$ cat src/rtl/alu_issue_ctrl.sv
// alu_issue_ctrl: accepts one instruction at a time, serialises its source
// operands onto a shared ALU operand bus, waits for the ALU result with a
// timeout, and offers the result (or a timeout error) downstream.
module alu_issue_ctrl #(
  parameter int BUS_WIDTH      = 32,
  parameter int OPCODE_WIDTH   = 4,
  parameter int TIMEOUT_CYCLES = 64
) (
  input  logic                    clk,
  input  logic                    rst_n,
  input  logic                    instr_valid,
  output logic                    instr_ready,
  input  logic [OPCODE_WIDTH-1:0] instr_op,
  input  logic [BUS_WIDTH-1:0]    instr_rs1,
  input  logic [BUS_WIDTH-1:0]    instr_rs2,
  input  logic [BUS_WIDTH-1:0]    instr_imm,
  input  logic                    instr_use_imm,
  output logic [BUS_WIDTH-1:0]    imme_value,
  output logic [BUS_WIDTH-1:0]    rs_data,
  output logic                    rs_data_sel,
  output logic                    rs_data_valid,
  output logic [OPCODE_WIDTH-1:0] op_code,
  input  logic [BUS_WIDTH-1:0]    alu_out,
  input  logic                    alu_valid_out,
  input  logic                    op_done,
  output logic                    res_valid,
  input  logic                    res_ready,
  output logic [BUS_WIDTH-1:0]    res_data,
  output logic                    res_err
);

  typedef enum logic [2:0] {
    IDLE     = 3'd0,
    SEND_RS1 = 3'd1,
    SEND_RS2 = 3'd2,
    WAIT_RES = 3'd3,
    RESP     = 3'd4
  } state_t;

  // Counter value on the last permitted WAIT_RES cycle.
  localparam logic [7:0] TIMEOUT_LAST = 8'(TIMEOUT_CYCLES - 1);

  state_t                  state_q, state_d;

  logic [OPCODE_WIDTH-1:0] op_q;
  logic [BUS_WIDTH-1:0]    rs1_q;
  logic [BUS_WIDTH-1:0]    rs2_q;
  logic [BUS_WIDTH-1:0]    imm_q;
  logic                    use_imm_q;
  logic [7:0]              wait_cnt_q;
  logic                    done_seen_q;
  logic                    hs_done_q;
  logic [BUS_WIDTH-1:0]    res_data_q;
  logic                    res_err_q;

  logic                    accept;
  logic                    alu_hit;
  logic                    timeout;
  logic                    res_fire;
  logic                    resp_exit;

  assign instr_ready = (state_q == IDLE);
  assign accept      = instr_valid && instr_ready;
  assign alu_hit     = (state_q == WAIT_RES) && alu_valid_out;
  assign timeout     = (state_q == WAIT_RES) && !alu_valid_out &&
                       (wait_cnt_q == TIMEOUT_LAST);
  assign res_valid   = (state_q == RESP) && !hs_done_q;
  assign res_fire    = res_valid && res_ready;
  // RESP is left once the result has been taken (now or earlier) and the ALU
  // has signalled completion (earlier or in this very cycle).
  assign resp_exit   = (state_q == RESP) && (res_fire || hs_done_q) &&
                       (done_seen_q || op_done);

  assign res_data    = res_data_q;
  assign res_err     = res_err_q;

  // State register.
  always_ff @(posedge clk or negedge rst_n) begin
    if (!rst_n) begin
      state_q <= IDLE;
    end else begin
      state_q <= state_d;
    end
  end

  // Next-state and operand-bus / ALU control outputs.
  always_comb begin
    state_d       = state_q;
    rs_data       = '0;
    rs_data_sel   = 1'b0;
    rs_data_valid = 1'b0;
    op_code       = '0;
    imme_value    = '0;
    unique case (state_q)
      IDLE: begin
        if (accept) state_d = SEND_RS1;
      end
      SEND_RS1: begin
        rs_data       = rs1_q;
        rs_data_valid = 1'b1;
        op_code       = op_q;
        imme_value    = imm_q;
        state_d       = use_imm_q ? WAIT_RES : SEND_RS2;
      end
      SEND_RS2: begin
        rs_data       = rs2_q;
        rs_data_sel   = 1'b1;
        rs_data_valid = 1'b1;
        op_code       = op_q;
        imme_value    = imm_q;
        state_d       = WAIT_RES;
      end
      WAIT_RES: begin
        op_code    = op_q;
        imme_value = imm_q;
        if (alu_valid_out || timeout) state_d = RESP;
      end
      RESP: begin
        op_code    = op_q;
        imme_value = imm_q;
        if (resp_exit) state_d = IDLE;
      end
      default: state_d = IDLE;
    endcase
  end

  // Instruction latches, captured on accept.
  always_ff @(posedge clk or negedge rst_n) begin
    if (!rst_n) begin
      op_q      <= '0;
      rs1_q     <= '0;
      rs2_q     <= '0;
      imm_q     <= '0;
      use_imm_q <= 1'b0;
    end else if (accept) begin
      op_q      <= instr_op;
      rs1_q     <= instr_rs1;
      rs2_q     <= instr_rs2;
      imm_q     <= instr_imm;
      use_imm_q <= instr_use_imm;
    end
  end

  // WAIT_RES cycle counter; zero whenever outside WAIT_RES so it starts
  // from zero on every entry.
  always_ff @(posedge clk or negedge rst_n) begin
    if (!rst_n) begin
      wait_cnt_q <= '0;
    end else if (state_q == WAIT_RES) begin
      wait_cnt_q <= wait_cnt_q + 8'd1;
    end else begin
      wait_cnt_q <= '0;
    end
  end

  // Tracks whether the ALU has reported completion of the current instruction.
  always_ff @(posedge clk or negedge rst_n) begin
    if (!rst_n) begin
      done_seen_q <= 1'b0;
    end else if (accept) begin
      done_seen_q <= 1'b0;
    end else if (timeout) begin
      done_seen_q <= 1'b1;
    end else if (((state_q == WAIT_RES) || (state_q == RESP)) && op_done) begin
      done_seen_q <= 1'b1;
    end
  end

  // Records the downstream handshake so res_valid drops while op_done is
  // still outstanding.
  always_ff @(posedge clk or negedge rst_n) begin
    if (!rst_n) begin
      hs_done_q <= 1'b0;
    end else if (accept || resp_exit) begin
      hs_done_q <= 1'b0;
    end else if (res_fire) begin
      hs_done_q <= 1'b1;
    end
  end

  // Result capture: first ALU result in WAIT_RES, or a zero error result on
  // timeout. Later alu_valid_out pulses do not reach this register.
  always_ff @(posedge clk or negedge rst_n) begin
    if (!rst_n) begin
      res_data_q <= '0;
      res_err_q  <= 1'b0;
    end else if (alu_hit) begin
      res_data_q <= alu_out;
      res_err_q  <= 1'b0;
    end else if (timeout) begin
      res_data_q <= '0;
      res_err_q  <= 1'b1;
    end
  end

endmodule

$ cat config.mk
export PLATFORM = asap7
export DESIGN_NAME = alu_issue_ctrl
export DESIGN_NICKNAME = d
export VERILOG_FILES = /design/src/rtl/alu_issue_ctrl.sv
export SDC_FILE = /design/constraint.sdc
export NUM_CORES = 1
export LEC_CHECK = 0
export BUFFER_PORTS_ARGS = -buffer_cell BUFx4_ASAP7_75t_R
export CAP_MARGIN = 20
export CORE_ASPECT_RATIO = 0.6
export CORE_UTILIZATION = 34
export CORNER = TC
export DETAILED_ROUTE_END_ITERATION = 10
export PLACE_DENSITY = 0.55
export SYNTH_ARGS = -nofsm -noshare
export SYNTH_HDL_FRONTEND = slang
export SYNTH_SLANG_ARGS = --single-unit
$ cat constraint.sdc
# times in ps, capacitances in fF
create_clock -name clk -period 400 [get_ports clk]
set_clock_uncertainty 20 [all_clocks]
set_input_delay 60 -clock clk [delete_from_list [all_inputs] [get_ports clk]]
set_output_delay 60 -clock clk [all_outputs]
set_load 1 [all_outputs]
$ cat asap7_excerpts/config.mk
# Excerpt of asap7/config.mk
# A value set with ?= is a default, which the design's own settings replace.
export DONT_USE_CELLS          = *x1p*_ASAP7* *xp*_ASAP7*
export DONT_USE_CELLS          += SDF* ICG*
export IO_PLACER_H             ?= M4
export IO_PLACER_V             ?= M5
export PLACE_DENSITY ?= 0.60
export MIN_ROUTING_LAYER       ?= M2
export MIN_CLK_ROUTING_LAYER   ?= M4
export MAX_ROUTING_LAYER       ?= M7
$ cat asap7_excerpts/tech.lef
# Excerpt of asap7/lef/asap7_tech_1x_201209.lef
LAYER M2
  TYPE ROUTING ;
  DIRECTION HORIZONTAL ;
  WIDTH 0.018 ;
  PITCH 0.045 0.036 ;
END M2
LAYER M3
  TYPE ROUTING ;
  DIRECTION VERTICAL ;
  PITCH 0.036 ;
  WIDTH 0.018 ;
END M3
LAYER M4
  TYPE ROUTING ;
  DIRECTION HORIZONTAL ;
  PITCH 0.048 ;
  WIDTH 0.024 ;
END M4
LAYER M5
  TYPE ROUTING ;
  DIRECTION VERTICAL ;
  PITCH 0.048 ;
  WIDTH 0.024 ;
END M5
LAYER M6
  TYPE ROUTING ;
  DIRECTION HORIZONTAL ;
  PITCH 0.064 ;
  WIDTH 0.032 ;
END M6
LAYER M7
  TYPE ROUTING ;
  DIRECTION VERTICAL ;
  PITCH 0.064 ;
  WIDTH 0.032 ;
  TYPE ROUTING ;
  DIRECTION VERTICAL ;
END M7
# Excerpt of asap7/lef/asap7sc7p5t_28_R_1x_220121a.lef
SITE asap7sc7p5t
  CLASS CORE ;
  SIZE 0.054 BY 0.270 ;
END asap7sc7p5t
$ cat asap7_excerpts/setRC.tcl
# Excerpt of asap7/setRC.tcl
# Resistance in kohm and capacitance in fF, per um of wire. Final timing uses extracted values instead.
set_layer_rc -layer M2 -resistance 4.62311E-02 -capacitance 1.84542E-01
set_layer_rc -layer M3 -resistance 3.63251E-02 -capacitance 1.53955E-01
set_layer_rc -layer M4 -resistance 2.03083E-02 -capacitance 1.89434E-01
set_layer_rc -layer M5 -resistance 1.93005E-02 -capacitance 1.71593E-01
set_layer_rc -layer M6 -resistance 1.18619E-02 -capacitance 1.76146E-01
set_layer_rc -layer M7 -resistance 1.25311E-02 -capacitance 1.47030E-01
set_wire_rc -signal -resistance 3.23151E-02 -capacitance 1.73323E-01
set_wire_rc -clock -resistance 5.13971E-02 -capacitance 1.44549E-01
$ cat asap7_excerpts/cells.lib
/* An excerpt, not the whole library; the values are those that the flow read. It holds, for a
   selection of cell families, the type with the most total area after synthesis. Some cells of the
   worst setup path after synthesis are included. Some of that path's arcs have their delay table,
   in full. Where several tables fit an arc's edges, the slowest sets its delay; tables that set no
   delay on this path are left out. The other tables are samples, cut to their first index points.
   Units and nominal conditions, the same in each file, are given once. Everything else is left out.
   */
/* asap7/lib/NLDM/asap7sc7p5t_AO_RVT_TT_nldm_211120.lib.gz */
library (asap7sc7p5t_AO_RVT_TT_nldm_211120) {
  delay_model : table_lookup;
  capacitive_load_unit (1,ff);
  leakage_power_unit : "1pW";
  time_unit : "1ps";
  voltage_unit : "1V";
  nom_temperature : 25;
  nom_voltage : 0.7;
  operating_conditions (PVT_0P7V_25C) {
    process : 1;
    temperature : 25;
    voltage : 0.7;
  }
  cell (AO21x1_ASAP7_75t_R) {
    area : 0.08748;
    leakage_power () {
      value : 121.333;
    }
    pin (Y) {
      direction : output;
      function : "(A1 * A2) + (B)";
    }
    pin (A1) {
      direction : input;
      capacitance : 0.556025;
      rise_capacitance : 0.556025;
      fall_capacitance : 0.547479;
    }
    pin (A2) {
      direction : input;
      capacitance : 0.57002;
      rise_capacitance : 0.57002;
      fall_capacitance : 0.56961;
    }
    pin (B) {
      direction : input;
      capacitance : 0.570737;
      rise_capacitance : 0.56451;
      fall_capacitance : 0.570737;
    }
  }
}
/* asap7/lib/NLDM/asap7sc7p5t_INVBUF_RVT_TT_nldm_220122.lib.gz */
library (asap7sc7p5t_INVBUF_RVT_TT_nldm_211120) {
  lu_table_template (delay_template_7x7_x1) {
    variable_1 : input_net_transition;
    variable_2 : total_output_net_capacitance;
  }
  cell (BUFx2_ASAP7_75t_R) {
    area : 0.0729;
    leakage_power () {
      value : 136.426;
    }
    pin (Y) {
      direction : output;
      function : "A";
    }
    pin (A) {
      direction : input;
      capacitance : 0.534279;
      rise_capacitance : 0.534279;
      fall_capacitance : 0.53423;
    }
  }
  cell (INVx1_ASAP7_75t_R) {
    area : 0.04374;
    pin (Y) {
      direction : output;
      function : "!A";
      timing () {
        related_pin : "A";
        timing_sense : negative_unate;
        timing_type : combinational;
        cell_fall (delay_template_7x7_x1) {
          index_1 ("5, 10, 20, 40, 80, 160, 320");
          index_2 ("0.72, 1.44, 2.88, 5.76, 11.52, 23.04, 46.08");
          values ( \
            "6.00518, 8.39622, 13.0781, 22.4237, 41.1426, 78.379, 153.031", \
            "7.71302, 10.1596, 14.8368, 24.1492, 42.761, 80.0613, 154.617", \
            "10.1061, 13.3743, 18.4017, 27.697, 46.399, 83.5346, 158.105", \
            "13.269, 17.8226, 24.5832, 35.049, 53.655, 90.7296, 165.181", \
            "17.3575, 23.7179, 33.1966, 47.1425, 68.0362, 105.158, 179.514", \
            "22.5185, 31.2389, 44.3655, 63.7283, 92.1292, 134.491, 208.906", \
            "28.6074, 40.4989, 58.5851, 85.3283, 124.678, 182.428, 267.697" \
          );
        }
      }
    }
    pin (A) {
      direction : input;
      capacitance : 0.619928;
      rise_capacitance : 0.619928;
      fall_capacitance : 0.619647;
    }
  }
}
/* asap7/lib/NLDM/asap7sc7p5t_OA_RVT_TT_nldm_211120.lib.gz */
library (asap7sc7p5t_OA_RVT_TT_nldm_211120) {
  lu_table_template (delay_template_7x7_x1) {
    variable_1 : input_net_transition;
    variable_2 : total_output_net_capacitance;
  }
  cell (OAI22x1_ASAP7_75t_R) {
    area : 0.1458;
    leakage_power () {
      value : 175.944;
    }
    pin (Y) {
      direction : output;
      function : "(!A1 * !A2) + (!B1 * !B2)";
      timing () {
        related_pin : "A2";
        timing_sense : negative_unate;
        timing_type : combinational;
        when : "(!A1 * B1 * !B2)";
        cell_rise (delay_template_7x7_x1) {
          index_1 ("5, 10, 20, 40, 80, 160, 320");
          index_2 ("0.72, 1.44, 2.88, 5.76, 11.52, 23.04, 46.08");
          values ( \
            "10.2263, 13.2355, 19.0674, 30.4729, 52.9156, 97.4285, 186.353", \
            "11.6709, 14.6971, 20.5406, 32.1454, 54.4691, 98.9706, 187.913", \
            "14.684, 17.8365, 23.6511, 35.2029, 57.7229, 102.177, 191.094", \
            "18.8401, 23.1228, 30.1927, 41.9827, 64.3393, 108.841, 198.088", \
            "24.7827, 30.311, 39.7109, 54.4313, 77.873, 122.408, 210.752", \
            "32.9309, 40.2357, 52.7189, 72.231, 102.752, 149.717, 238.187", \
            "44.7438, 54.3122, 70.1344, 96.0408, 136.29, 198.766, 294.329" \
          );
        }
      }
    }
    pin (A1) {
      direction : input;
      capacitance : 1.07027;
      rise_capacitance : 1.05422;
      fall_capacitance : 1.07027;
    }
    pin (A2) {
      direction : input;
      capacitance : 1.2082;
      rise_capacitance : 1.2082;
      fall_capacitance : 1.20629;
    }
    pin (B1) {
      direction : input;
      capacitance : 0.978748;
      rise_capacitance : 0.977069;
      fall_capacitance : 0.978748;
    }
    pin (B2) {
      direction : input;
      capacitance : 1.12179;
      rise_capacitance : 1.12179;
      fall_capacitance : 1.1063;
    }
  }
}
/* asap7/lib/NLDM/asap7sc7p5t_SEQ_RVT_TT_nldm_220123.lib */
library (asap7sc7p5t_SEQ_RVT_TT_nldm_220123) {
  power_lut_template (passive_power_template_7x1) {
    variable_1 : input_transition_time;
  }
  cell (DFFASRHQNx1_ASAP7_75t_R) {
    area : 0.37908;
    leakage_power () {
      value : 288.555;
    }
    pin (QN) {
      direction : output;
      function : "IQN";
    }
    pin (CLK) {
      direction : input;
      capacitance : 0.462899;
      rise_capacitance : 0.462899;
      fall_capacitance : 0.461096;
      internal_power () {
        when : "(!D * !RESETN * !SETN * !QN)";
        rise_power (passive_power_template_7x1) {
          index_1 ("5, 10, 20");
          values ( \
            "0.267014, 0.264108, 0.259228" \
          );
        }
      }
    }
    pin (D) {
      direction : input;
      capacitance : 0.561679;
      rise_capacitance : 0.561679;
      fall_capacitance : 0.558755;
    }
    pin (RESETN) {
      direction : input;
      capacitance : 0.73979;
      rise_capacitance : 0.73979;
      fall_capacitance : 0.737324;
    }
    pin (SETN) {
      direction : input;
      capacitance : 1.07945;
      rise_capacitance : 1.07724;
      fall_capacitance : 1.07945;
    }
    ff (IQN,IQNN) {
      clear : "!SETN";
      clocked_on : "CLK";
      next_state : "!D";
      preset : "!RESETN";
    }
  }
}
/* asap7/lib/NLDM/asap7sc7p5t_SIMPLE_RVT_TT_nldm_211120.lib.gz */
library (asap7sc7p5t_SIMPLE_RVT_TT_nldm_211120) {
  lu_table_template (delay_template_7x7_x1) {
    variable_1 : input_net_transition;
    variable_2 : total_output_net_capacitance;
  }
  power_lut_template (power_template_7x7_x1) {
    variable_1 : input_transition_time;
    variable_2 : total_output_net_capacitance;
  }
  cell (NOR2x1_ASAP7_75t_R) {
    area : 0.08748;
    leakage_power () {
      value : 82.0628;
    }
    pin (Y) {
      direction : output;
      function : "(!A * !B)";
      internal_power () {
        related_pin : "B";
        rise_power (power_template_7x7_x1) {
          index_1 ("5, 10, 20");
          index_2 ("0.72, 1.44");
          values ( \
            "0.228081, 0.232551", \
            "0.22085, 0.227728", \
            "0.215885, 0.21955" \
          );
        }
      }
    }
    pin (A) {
      direction : input;
      capacitance : 1.00136;
      rise_capacitance : 0.963743;
      fall_capacitance : 1.00136;
    }
    pin (B) {
      direction : input;
      capacitance : 1.01718;
      rise_capacitance : 1.01718;
      fall_capacitance : 1.01471;
    }
  }
  cell (OR3x1_ASAP7_75t_R) {
    area : 0.08748;
    pin (Y) {
      direction : output;
      function : "(A) + (B) + (C)";
      timing () {
        related_pin : "A";
        timing_sense : positive_unate;
        timing_type : combinational;
        cell_fall (delay_template_7x7_x1) {
          index_1 ("5, 10, 20, 40, 80, 160, 320");
          index_2 ("0.72, 1.44, 2.88, 5.76, 11.52, 23.04, 46.08");
          values ( \
            "25.7458, 29.3404, 35.2803, 45.5561, 64.7056, 102.143, 176.808", \
            "26.7856, 30.3813, 36.3023, 46.604, 65.7187, 103.179, 177.828", \
            "29.6559, 33.2429, 39.1567, 49.4658, 68.614, 106.062, 180.722", \
            "35.1281, 38.7962, 44.7739, 55.0552, 74.2353, 111.694, 186.353", \
            "43.2963, 47.0516, 53.1983, 63.8639, 83.2008, 120.714, 195.362", \
            "55.0486, 59.0514, 65.3853, 75.8466, 95.5756, 133.269, 208.129", \
            "72.1277, 76.5694, 83.3569, 94.335, 113.851, 151.605, 226.904" \
          );
        }
      }
    }
    pin (A) {
      direction : input;
      capacitance : 0.591509;
      rise_capacitance : 0.591509;
      fall_capacitance : 0.589412;
    }
    pin (B) {
      direction : input;
      capacitance : 0.553062;
      rise_capacitance : 0.541743;
      fall_capacitance : 0.553062;
    }
    pin (C) {
      direction : input;
      capacitance : 0.553348;
      rise_capacitance : 0.540973;
      fall_capacitance : 0.553348;
    }
  }
}
# == Use of the excerpt's cells after synthesis ==
# synth_cells_by_type
cell_type,n,area_um2
DFFASRHQNx1,147,55.725
NOR2x1,137,11.985
AO21x1,100,8.748
OAI22x1,32,4.666
BUFx2,34,2.479
INVx1,42,1.837
OR3x1,9,0.787
other types (19),83,9.069
total,584,95.295

# == Cell delays on the worst setup path before layout ==
# No wires, ideal clock.
# synth_launch
kind,register to output
launch_clock_arrival_ps,0.0
# synth_path_arcs
cell_type,pins,edge_in_out,input_slew_ps,output_load_fF,cell_delay_ps,t_out_ps
DFFASRHQNx1,CLK to QN,rise to rise,0.0,4.35,70.5,70.5
INVx1,A to Y,rise to fall,51.5,2.74,26.3,96.8
OR3x1,A to Y,fall to fall,29.7,0.53,31.4,128.2
BUFx2,A to Y,fall to fall,11.3,6.18,29.7,157.8
BUFx2,A to Y,fall to fall,25.0,12.06,44.3,202.2
OAI22x1,A2 to Y,fall to rise,44.4,1.00,21.2,223.4
# synth_path_end
arrival_time_ps,223.4
required_time_ps,320.0
setup_slack_ps,96.6

==> qor.yml <==
drt:
  routed_via_density: 6.35
  drtPass1Iterations: 3
  route.detailed.drc: 0
  wire_per_inst_um: 2.08
  drtIter0Drc: 193
  ant_nets: 0
  wl_um: 2520
  vias: 7676
floorplan:
  dieArea_um2: 353
  rows: 47
  core_area_um2: 273
  die_h_um: 15.0
  die_w_um: 23.6
  initial_utilization: 0.349
  ios: 244
setup_path:
  reg2reg_from: "state_q[1]$_DFFE_PN0P_"
  crit_family: "flip-flops"
  path_buf_inv: 2
  timing.rr.end: "rs1_q[10]$_DFFE_PN0P_"
  worstPathCellList: "NAND2x2 > XNOR2x2 > BUFx3 > NOR2x1 > BUFx4"
  startpoint_type: "flop"
  rrSetupSlack_ps: 56
  cp_slowest_cell: "DFFASRHQNx1"
  path_class: "flop to primary output"
  path_max_fanout: 6
  arrival_ps: 311
  reg2reg_depth: 5
  crit_start: "state_q[1]$_DFFE_PN0P_"
  endpoint_kind: "primary output"
  cpPeakStageDelay_ps: 81
  required_ps: 320
layout:
  drive_gt1_frac: 0.402
  fin_nets: 1242
  fill_cells: 1391
  n_antenna_cell: 0
  final_cell_area_um2: 145
  areaGrowthSynthToFinish_pct: 52.7
pwr:
  combinationalPowerShare: 0.451
  p_leak_nw: 107
  p_sw_frac: 0.334
  power.density_nw_per_um2: 17900
  ir_drop_mv: 7.81
  internal_power_w: 0.00174
  clockPowerShare: 0.214
  p_switching_w: 0.000872
  p_seq_frac: 0.335
sta:
  period_minus_slack_ps: 391
  slew_viol_final: 0
  hold_viol: 0
  slew_headroom: 0.271
  setup_ws_ps: 8.77
  setup_viol: 0
  fmax_mhz: 2560
  worst-slew-pin-transition_ps: 233
  holdWs_ps: 6.70
  finalCritPeriodShare: 0.978
min_path:
  hold_depth: 2
  holdPathEnd: "res_err$_DFFE_PN0P_"
  hp-class: "input pin to flop"
  hold_path_startpoint: "alu_valid_out"
yosys:
  avgSynthCellArea_um2: 0.163
  yosys.area.top_type: "DFFASRHQNx1"
  post-synth-top-count-cell: "DFFASRHQNx1"
  yosysTopAreaCellShare: 0.585
  yosysUniqueCellTypes: 26
  async_flop_share: 1.00
  synthTopCellsByCount: "DFFASRHQNx1 (147), NOR2x1 (137), AO21x1 (100), INVx1 (42), BUFx2 (34)"
  ys_ff_latch: 147
  ys.flop_type: "DFFASRHQNx1"
  synthTopCellsByArea: "DFFASRHQNx1 (58%), NOR2x1 (13%), AO21x1 (9.2%)"
  ys_seq_area_frac: 0.585
  synth_cells: 584
  synth_area_um2: 95.3
  yosysWarnings: 1
cts:
  clock_path_buffers: 2
  clock_latency_ps: 77
  cts_tree: "done"
  clkSlewWorstSetupHoldPaths_ps: 12
  cts_root_buf: "BUFx8"
  numCtsBuffers: 17
  h-tree-depth: 4
  cts.sinks: 147
global_routing:
  grt_pass1_wl_um: 3850
  globalRouteTotalUtil: 0.0863
  grt_max_degree: 95
  grt_pass1_vias: 7007
  overflow: 0
placement:
  gp_congestion: 0.548
  placed_cell_area_um2: 128
  io_buffers: 243
  dp_hpwl_um: 1770
  pre_cts_ws_ps: 56.0
outcome:
  status: "completed"
job:
  cap_viol_max_count: 0
[power by group through the flow]
stage	Sequential (W)	Combinational, W	Clock, W
after floorplan	0.000858	0.000714	0
after global placement	0.000879	0.00114	0
after detailed placement	0.000878	0.00114	0
after CTS	0.000870	0.00117	0.000567
after global routing	0.000886	0.00124	0.000582
final	0.000873	0.00118	0.000559
[repair_timing]
action | in CTS | in global routing
setup buffers | 3 | 2
gates resized for setup | 0 | 12
hold buffers | 136 | 0
endpoints found under the setup margin | 60 | 70
endpoints found under the hold margin | 178 | 0
pin swaps | 2 | 4
[state kept, by name, summed over array words and instances (netlist names)]
signal / cells
use_imm_q: 1
hs_done_q: 1
rs2_q: 32
rs1_q: 32
res_err: 1
wait_cnt_q: 8
state_q: 3
res_data: 32
imm_q: 32
op_q: 4
done_seen_q: 1
[layer usage]
| layer | wire length [um] | up-vias | track usage |
|---|---|---|---|
| M5 | 129 | 0 | 0.0298 |
| M3 | 1020 | 506 | 0.136 |
| M4 | 291 | 168 | 0.0473 |
| M2 | 1080 | 4139 | 0.219 |
| M1 | - | 2863 | - |
| M7 | 0 | - | 0 |
| M6 | 0 | 0 | 0 |
[cell families after synthesis]
logic type	synth area share
and+or+nand+nor	0.158
buffers and inverters	0.0554
other	0.000459
AOI/OAI and AO/OA	0.194
DFF	0.585
xor gates and xnor gates	0.00673
[area by class of cell]
cell class,count,area (um2),area share
Clock buffer,26,6.95,0.0478
Clock inverter,5,0.394,0.00271
Inverter,42,1.87,0.0128
Multi-Input combinational cell,351,34.3,0.236
Sequential cell,147,55.7,0.383
Tap cell,94,2.74,0.0188
Tie cell,147,6.43,0.0442
Timing Repair Buffer,397,37.1,0.255
[through the flow]
stage	std cells	util	setup TNS [ps]	power, W
after floorplan	730	-	0	0.00157
final	1209	0.532	0	0.00261
after detailed placement	1037	0.466	0	0.00201
after CTS	1207	0.530	-0.267	0.00261
after global placement	1037	0.466	0	0.00201
after global routing	1209	0.532	-3.98	0.00271
[how the worst max path moves through the flow]
stage / end / slack [ps] / depth (start not counted)
floorplan: rs_data[10] / 97 / 5
global placement: imme_value[23] / 59 / 5
detailed placement: imme_value[22] / 56 / 5
CTS: imme_value[4] / -0.3 / 5
global route: imme_value[7] / -1 / 5
finish: imme_value[4] / 9 / 5
[placed cells by master, fill, tap and decap left out, drive strengths merged]
master	Yosys	final
BUF	43	423
DFFASRHQN	147	147
TIEHI	1	147
NOR2	137	137
AO21	101	101
INV	42	47
OAI22	32	32
AO32	32	32
OR3	9	9
NAND2	9	9
AND3	7	7
AND2	6	6
OAI21	3	3
XOR2	3	3
OR2	3	3
OA211	2	2
OR5	1	1
XNOR2	1	1
OA21	1	1
AOI22	1	1
AO22	1	1
AOI21	1	1
AOI221	1	1
[worst register-to-register path, stage by stage (launching register included)]
cell and delay (ps):
DFFASRHQNx1 80, AND3x1 37, AND2x2 31, BUFx10 36, NOR2x1 104, AO21x1 28
Note: power is estimated with default switching activity, not from simulation.
